[src/rtl/mux_arb_pkg.sv]
// Shared constants and types for the round-robin nibble arbiter.
// Optional grant-extend feature is enabled by defining MUX_ARB_LOCK_EN.
package mux_arb_pkg;

    localparam int NUM_REQ         = 4;
    localparam int NIB_W           = 4;
    localparam int SEL_W           = 2;
    localparam int HOLD_CYCLES_DEF = 4;

    typedef enum logic {
        ST_IDLE  = 1'b0,
        ST_GRANT = 1'b1
    } state_e;

    function automatic logic [NUM_REQ-1:0] onehot(input logic [SEL_W-1:0] idx);
        return NUM_REQ'(1) << idx;
    endfunction

endpackage

[src/rtl/multiplexer.sv]
// 4:1 nibble multiplexer with enable; output is zero when disabled.
module multiplexer
    import mux_arb_pkg::*;
(
    input  logic                     en,
    input  logic [SEL_W-1:0]         sel,
    input  logic [NUM_REQ*NIB_W-1:0] d,
    output logic [NIB_W-1:0]         y
);

    always_comb begin
        y = en ? d[{sel, 2'b00} +: NIB_W] : '0;
    end

endmodule

[src/rtl/rr_pick4.sv]
// Combinational round-robin picker: first asserted request at or after ptr, wrapping.
module rr_pick4
    import mux_arb_pkg::*;
(
    input  logic [NUM_REQ-1:0] req,
    input  logic [SEL_W-1:0]   ptr,
    output logic [SEL_W-1:0]   idx,
    output logic               any
);

    logic [SEL_W-1:0] cand;

    // NOTE: every output of a combinational block gets a default first, so no path leaves it unassigned (no latch).
    always_comb begin
        idx  = '0;
        any  = 1'b0;
        cand = '0;
        // Walk from the farthest candidate back to ptr so the nearest hit is written last.
        for (int k = NUM_REQ - 1; k >= 0; k--) begin
            cand = ptr + SEL_W'(k);
            if (req[cand]) begin
                idx = cand;
                any = 1'b1;
            end
        end
    end

endmodule

[src/rtl/mux_rr_arbiter.sv]
// Round-robin arbiter sharing one registered nibble channel among four requesters.
// Define MUX_ARB_LOCK_EN to add the lock port that extends a grant past HOLD_CYCLES.
module mux_rr_arbiter
    import mux_arb_pkg::*;
#(
    parameter int HOLD_CYCLES = HOLD_CYCLES_DEF,
    parameter int CNT_W       = 4
) (
    input  logic                     clk,
    input  logic                     reset,
    input  logic [NUM_REQ-1:0]       req,
    input  logic [NUM_REQ*NIB_W-1:0] data,
`ifdef MUX_ARB_LOCK_EN
    input  logic [NUM_REQ-1:0]       lock,
`endif
    output logic [NUM_REQ-1:0]       gnt,
    output logic [SEL_W-1:0]         sel,
    output logic                     busy,
    output logic [NIB_W-1:0]         Y,
    output logic                     valid
);

    state_e           state_q, state_d;
    logic [SEL_W-1:0] sel_q, sel_d;
    logic [SEL_W-1:0] ptr_q, ptr_d;
    logic [CNT_W-1:0] cnt_q, cnt_d;
    logic [NIB_W-1:0] y_q, y_d;
    logic             valid_q, valid_d;

    logic [SEL_W-1:0] pick_idx;
    logic             pick_any;
    logic [NIB_W-1:0] mux_y;
    logic             hold_at_zero;

    rr_pick4 u_pick (
        .req (req),
        .ptr (ptr_q),
        .idx (pick_idx),
        .any (pick_any)
    );

    multiplexer u_mux (
        .en  (busy),
        .sel (sel_q),
        .d   (data),
        .y   (mux_y)
    );

`ifdef MUX_ARB_LOCK_EN
    assign hold_at_zero = lock[sel_q];
`else
    assign hold_at_zero = 1'b0;
`endif

    always_comb begin
        state_d = state_q;
        sel_d   = sel_q;
        ptr_d   = ptr_q;
        cnt_d   = cnt_q;
        y_d     = y_q;
        valid_d = valid_q;
        case (state_q)
            ST_IDLE: begin
                valid_d = 1'b0;
                if (pick_any) begin
                    state_d = ST_GRANT;
                    sel_d   = pick_idx;
                    cnt_d   = CNT_W'(HOLD_CYCLES - 1);
                    ptr_d   = pick_idx + SEL_W'(1);
                end
            end
            ST_GRANT: begin
                y_d     = mux_y;
                valid_d = 1'b1;
                // Dropping the owner's request always releases, even when locked.
                if (!req[sel_q]) begin
                    state_d = ST_IDLE;
                end else if (cnt_q != '0) begin
                    cnt_d = cnt_q - CNT_W'(1);
                end else if (!hold_at_zero) begin
                    state_d = ST_IDLE;
                end
            end
            default: state_d = ST_IDLE;
        endcase
    end

    // NOTE: state registers use non-blocking assignments so all flops update together at the edge.
    always_ff @(posedge clk) begin
        if (reset) begin
            state_q <= ST_IDLE;
            sel_q   <= '0;
            ptr_q   <= '0;
            cnt_q   <= '0;
            y_q     <= '0;
            valid_q <= 1'b0;
        end else begin
            state_q <= state_d;
            sel_q   <= sel_d;
            ptr_q   <= ptr_d;
            cnt_q   <= cnt_d;
            y_q     <= y_d;
            valid_q <= valid_d;
        end
    end

    assign busy  = (state_q == ST_GRANT);
    assign gnt   = busy ? onehot(sel_q) : '0;
    assign sel   = sel_q;
    assign Y     = y_q;
    assign valid = valid_q;

endmodule
[config.mk]
export PLATFORM = ihp-sg13g2
export DESIGN_NAME = mux_rr_arbiter
export DESIGN_NICKNAME = d
export VERILOG_FILES = /design/src/rtl/mux_arb_pkg.sv /design/src/rtl/multiplexer.sv /design/src/rtl/rr_pick4.sv /design/src/rtl/mux_rr_arbiter.sv
export SDC_FILE = /design/constraint.sdc
export NUM_CORES = 1
export LEC_CHECK = 0
export BUFFER_PORTS_ARGS = -buffer_cell sg13g2_buf_2
export CAP_MARGIN = 20
export CORE_UTILIZATION = 37
export CTS_BUF_LIST = sg13g2_buf_16
export DETAILED_ROUTE_END_ITERATION = 8
export PLACE_DENSITY = 0.58
export SYNTH_ARGS = -nofsm -noshare
export SYNTH_HDL_FRONTEND = slang
export SYNTH_SLANG_ARGS = --single-unit
[constraint.sdc]
create_clock -name clk -period 1.9 [get_ports clk]
set_clock_uncertainty 0.15 [all_clocks]
set_input_delay 0.19 -clock clk [delete_from_list [all_inputs] [get_ports clk]]
set_output_delay 0.19 -clock clk [all_outputs]
set_load 0.01 [all_outputs]
==> summary.txt, run 1 <==
Run status
  • Status: complete, no violations

Timing
  • Max-fanout violation count: 0
  • Worst slew pin tran: between 0.2 and 0.3 ns
  • Count of final hold-check violations: 0
  • Final Critical Period: about 1.2 ns
  • Crit share post-route: 0.6447
  • Setup TNS Final: 0 ns
  • Slew HR: 0.8893
  • Unrepaired setup endpoints after global routing: no
  • Slew Viols, Final: 0
  • Highest Clock Rate: about 820 MHz
  • Final setup fails: 0

Floorplanning
  • Std-Cell Rows: 17
  • Die area: approximately 10000 um2
  • I/O pins: 34
  • Die Y: between 100 and 150 um
  • N_taps: 0
  • Core Footprint: between 4000 and 5000 um2
  • Die width: 100.8 um
  • Initial Util: 0.3819

Placed design
  • Placer's final routability congestion estimate: around 0.55
  • HPWL after DPL: roughly 2700 um
  • Port buffer count: 33

Route
  • Metal4 wire length: around 75 um
  • Vias: 786
  • Via/cell ratio: 5.535
  • Metal2 WL: 1831 um
  • Initial DRC Count: 88
  • Final wirelength: about 3200 um
  • Per-cell routed wire length: between 20 and 25 um
  • Metal3 wire len: 1303 um
  • Drt pass-1 iters: 4
  • DRC viols: 0
  • Antenna viol nets, final: 0

Critical path
  • Setup crit start: busy
  • Crit-path max FO: 8
  • Origin of the critical flop-to-flop path: ptr_q[1]
  • CP endpoint kind: output pin
  • Req. time, crit path: 1.56 ns
  • Crit path kind: flop to output pin
  • Arr. time, crit path: 0.88 ns
  • CP Launch Type: flop

Power
  • Power per cell area: roughly 440 nW/um2
  • Maximum vdd drop: between 2 and 3 mV
  • Leakage power: approximately 140 nW
  • Final total power: 0.0009264 W

Clock tree
  • Cts hold-fix bufs: 0
  • H-tree depth: 1
  • # clock sinks: 14
  • Worst skew pair latency: ~0.12 ns
  • Clk slew on worst S/H paths: roughly 0.020 ns
  • CTS resizes: 0
  • Root Buffer: buf_16
  • Max clock buf depth: 2
  • CTS Buf Count: 3
  • Post-CTS Setup Inserts: 0
  • TritonCTS clock tree: built

Finish
  • Layout area overhead: 30.69%
  • Nets: 166
  • Share of layout cells above drive strength 1: 0.2746
  • Most frequent cells in the layout: 33 x buf_2, 14 x dfrbpq_1, 14 x tiehi
  • Ant diodes: 0
  • Commonest non-fill, non-tap cell in the layout: buf_2

Synthesis
  • Syn Area/Cell: approximately 17 um2
  • Post-Syn Area: between 1500 and 2000 um2
  • Register area share after synthesis: 0.4281
  • Yosys warns: 1
  • Gate count after technology mapping: 92
  • #FFs+latches synth: 14
  • Netlist cell types: 24

Job
  • Max-cap violations: 0

Global routing
  • Vias in the first global route: between 800 and 900
  • Initial antenna violation count: 0
  • Total track usage: 0.04557
  • Largest net degree at the start of global routing: 9
  • Global-route wire length before repair: 5076 um
  • Gr ovfl total: 0

Min path
  • Hold Crit Start: reset
  • Worst Hold Class: primary input to flop
-- state kept, by name, summed over array words and instances (netlist names) --
register / cells
Y: 4
busy: 1
valid: 1
ptr_q: 2
cnt_q: 4
sel: 2
-- path summary, 6_finish.rpt --
kind               to  slack (ns)  depth (start not counted)
min reg2reg  cnt_q[3]        0.14                          2
max            gnt[3]        0.68                          4
min            sel[0]        0.07                          2
max reg2reg  ptr_q[1]        0.71                          4
-- power by group --
| part | switching, W | internal [W] | total [W] |
|---|---|---|---|
| Sequential | 0.0000187 | 0.000437 | 0.000456 |
| Clock | 0.0000805 | 0.000230 | 0.000310 |
| Combinational | 0.0000747 | 0.0000853 | 0.000160 |
| Total | 0.000174 | 0.000752 | 0.000926 |
-- worst max-delay path: stages (launching register included) --
cell and delay [ns]:
dfrbpq_1 0.18, buf_1 0.16, buf_1 0.19, and3_1 0.14
buf_2 0.09
-- cells by family after synthesis --
group                  share of synthesized area
multiplexers                              0.1529
AO/OA/AOI/OAI                             0.1178
AND/OR/NAND/NOR                           0.2265
flip-flops                                0.4281
other                                   0.004530
buffers and inverters                    0.07022
-- synthesized netlist by cell type --
master,number,area (um2)
dfrbpq_1,14,685.8
a21oi_1,9,81.65
nor2_1,9,65.32
inv_1,7,38.10
nand2_1,6,43.55
nor2b_1,6,54.43
mux4_1,5,190.5
nor3_1,5,45.36
a221oi_1,4,58.06
nor4_1,4,43.55
o21ai_1,4,36.29
mux2_1,3,54.43
nand2b_1,3,27.22
and3_1,2,25.40
buf_1,2,14.52
a21o_1,1,12.70
and2_1,1,9.072
buf_16,1,45.36
buf_4,1,14.52
nand2_2,1,10.89
nand4_1,1,10.89
nor3_2,1,16.33
or2_2,1,10.89
tiehi,1,7.258
-- final cells by class --
cell class	count	area [um2]
fill	264	2101
multi-input combinational	66	796.5
sequential	14	685.8
timing repair buffer	38	335.7
inverter	7	38.10
tie	14	101.6
clock buffer	3	136.1
-- routing by layer --
layer | global-route usage | vias to the layer above | share of wire
Metal3 | 0.06632 | 11 | 0.41
Metal5 | 0 | - | 0
Metal4 | 0 | 0 | 0.023
Metal1 | - | 433 | -
Metal2 | 0.1241 | 342 | 0.57
-- through the flow --
step	hold slack [ns]	util	area [um2]	cells	setup slack (ns)
finish	0.07217	0.4991	2094	142	0.6751
global route	0.08861	0.4991	2094	142	0.5730
CTS	0.07253	0.4991	2094	142	0.6558
detailed placement	0.1358	0.4667	1958	139	0.6701
global placement	0.1448	0.4667	1958	139	0.6982
floorplan	0.1014	-	1696	105	0.7129
Note: power is estimated with default switching activity, not from simulation.
==> run 2: changes to the inputs <==
==> constraint.sdc (replaced) <==
create_clock -name clk -period 1.2 [get_ports clk]
set_clock_uncertainty 0.15 [all_clocks]
set_input_delay 0.12 -clock clk [delete_from_list [all_inputs] [get_ports clk]]
set_output_delay 0.12 -clock clk [all_outputs]
set_load 0.01 [all_outputs]
==> run 2 against run 1 <==
Effect of this change: hold slack worse by 0.039 ns; sequential cell count stayed put; largest power group unchanged; routed wire length increased by 11%; final cell count increased by 4.9%; global-route usage rose by 0.30 points; register-to-register slack lost 0.64 ns; non-clock buffer count is 7 higher; critical path depth is 1 higher; final area rose by 3.1%.
==> summary.txt, run 2 (synthesized netlist as in run 1, its figures left out) <==
Placed design
  • Port buffer count: 33 (unchanged)
  • HPWL after DPL: 2863 um (+7.2%)
  • Placer's final routability congestion estimate: 0.5397 (-1.2%)
  • Placement Setup Slack: 0.003050 ns (-0.6670 ns)
  • Placed Area: 1987 um2 (+1.5%)
  • DP Cell Count: 143 (+2.9%)

Timing
  • Slew Viols, Final: 0 (unchanged)
  • Final Critical Period: 1.132 ns
  • Count of final hold-check violations: 0 (unchanged)
  • Max-fanout violation count: 0 (unchanged)
  • Unrepaired setup endpoints after global routing: no
  • Setup TNS Final: 0 ns (unchanged)
  • Crit share post-route: 0.9437
  • Worst slew pin tran: 0.2182 ns (-0.05933 ns)
  • Slew HR: 0.9130 (+0.02366)
  • Final setup margin: 0.06754 ns (-0.6076 ns)
  • Highest Clock Rate: between 800 and 900 MHz
  • Final setup fails: 0 (unchanged)

Route
  • Via/cell ratio: 5.711 (+3.2%)
  • Drt pass-1 iters: 4 (unchanged)
  • Antenna viol nets, final: 0 (unchanged)
  • Initial DRC Count: 42 (-52%)
  • DRC viols: 0 (unchanged)
  • Final wirelength: 3555 um (+11%)
  • Per-cell routed wire length: 23.86 um (+5.5%)
  • Vias: 851 (+8.3%)

Critical path
  • Cells on worst reg2reg path: 5 (+1)
  • Crit-path max FO: 6 (-2)
  • Crit path cell chain: mux2_1, a221oi_1, buf_2, nand4_1, nand2b_1
  • CP delay by family, top: flip-flops
  • Arr. time, crit path: 0.98 ns (+0.10 ns)
  • Req. time, crit path: 1.05 ns (-0.51 ns)
  • Crit path kind: flop to flop
  • Worst path depth: 5 (+1)
  • FF-to-FF End: ptr_q[1]
  • Reg2reg setup slack: 0.07 ns (-0.64 ns)
  • Crit-path slowest cell: dfrbpq_2
  • Setup crit start: ptr_q[1]
  • End point of the critical path: ptr_q[1]
  • CP Launch Type: flop
  • CP max stage delay: 0.22 ns (+0.03 ns)
  • Buf/Inv on CP: 1 (-2)
  • Origin of the critical flop-to-flop path: ptr_q[1]
  • CP endpoint kind: flop

Run status
  • Status: complete, no violations

Finish
  • Final Util: 0.5147 (+0.01557)
  • Nets: 173 (+4.2%)
  • Commonest non-fill, non-tap cell in the layout: buf_2
  • Layout area overhead: 34.77%
  • Fin area: 2159 um2 (+3.1%)
  • Layout Cells excl Fill: 149 (+4.9%)
  • Ant diodes: 0 (unchanged)
  • Filler Cells Inserted: 242 (-8.3%)
  • Share of layout cells above drive strength 1: 0.3087 (+0.03408)
  • Most frequent cells in the layout: 37 x buf_2, 14 x tiehi, 12 x dfrbpq_1

Power
  • Leakage power: 140.3 nW (+0.94%)
  • Power per cell area: 697.9 nW/um2 (+58%)
  • Maximum vdd drop: 5.390 mV (+110%)

Clock tree
  • Cts hold-fix bufs: 0 (unchanged)
  • Clk slew on worst S/H paths: 0.02 ns (about the same)
  • TritonCTS clock tree: built
  • Max clock buf depth: 2 (unchanged)
  • Worst skew pair latency: 0.12 ns (about the same)
  • Root Buffer: buf_16
  • CTS Buf Count: 3 (unchanged)
  • # clock sinks: 14 (unchanged)
  • H-tree depth: 1 (unchanged)

Min path
  • WHS Path Cells: 2 (unchanged)
  • Worst Hold Class: primary input to flop

Global routing
  • Global-route wire length before repair: 5464 um (+7.6%)
  • Initial antenna violation count: 0 (unchanged)
  • Total track usage: 0.04860 (+0.003025)
  • Gr ovfl total: 0 (unchanged)
  • Vias in the first global route: 836 (+1.7%)
  • Largest net degree at the start of global routing: 9 (unchanged)

Floorplanning
  • Core Footprint: 4195 um2 (unchanged)
  • N_taps: 0 (unchanged)
  • Die area: 10160 um2 (unchanged)
  • Die Y: 100.8 um (unchanged)
  • Die width: 100.8 um (unchanged)
  • I/O pins: 34 (unchanged)
  • Std-Cell Rows: 17 (unchanged)
  • Initial Util: 0.3819 (unchanged)

Job
  • Max-cap violations: 0 (unchanged)
==> run 2: cell count changes in the layout (fill, tap and decap cells not counted) <==
| cell | previous run | this run |
|---|---|---|
| buf_1 | 5 | 8 |
| dfrbpq_1 | 14 | 12 |
| nand2_2 | 1 | 2 |
| nand2_1 | 6 | 5 |
| dfrbpq_2 | 0 | 2 |
| buf_2 | 33 | 37 |
==> run 2: final cells by class <==
cell class / count / area (um2) / share of cell area
Timing Repair Buffer: 45 / 393.7 / 0.1824
Inverter: 7 / 38.10 / 0.01765
Multi-Input combinational cell: 66 / 800.2 / 0.3706
Tie cell: 14 / 101.6 / 0.04706
Clock buffer: 3 / 136.1 / 0.06303
Sequential cell: 14 / 689.5 / 0.3193
==> run 2: worst min path at each step <==
stage	startpoint	slack, ns	end
final	reset	0.03	cnt_q[1]
after CTS	reset	0.03	cnt_q[1]
after global routing	reset	0.03	cnt_q[1]
after global placement	cnt_q[3]	0.14	cnt_q[3]
after detailed placement	cnt_q[3]	0.14	cnt_q[3]
after floorplan	reset	0.03	cnt_q[3]
==> run 2: what timing repair did <==
item                       4_1_cts  5_1_grt
setup endpoints to repair        0        8
hold endpoints to repair         0        0
resized for setup                0        6
setup buffers                    0        3
==> run 2: routing by layer <==
layer | global-route usage | routed length (um) | share of wire
Metal2 | 0.1346 | 2057 | 0.58
Metal3 | 0.06771 | 1431 | 0.40
Metal4 | 0.001902 | 66 | 0.019
Metal5 | 0 | 0 | 0
==> run 2: stage by stage <==
| stage | hold WS, ns | total power [W] |
|---|---|---|
| 2_1_floorplan | 0.03144 | 0.0009107 |
| 3_3_place_gp | 0.1367 | 0.0009897 |
| 3_5_place_dp | 0.1417 | 0.0009966 |
| 4_1_cts | 0.02558 | 0.001496 |
| 5_1_grt | 0.03329 | 0.001564 |
| 6_report | 0.03301 | 0.001507 |
==> run 2: report_power, final <==
group	internal [W]	total, W	switching (W)
sequential	0.000695	0.000725	0.0000300
combinational	0.000150	0.000284	0.000135
clock	0.000364	0.000497	0.000133
total	0.00121	0.00151	0.000298
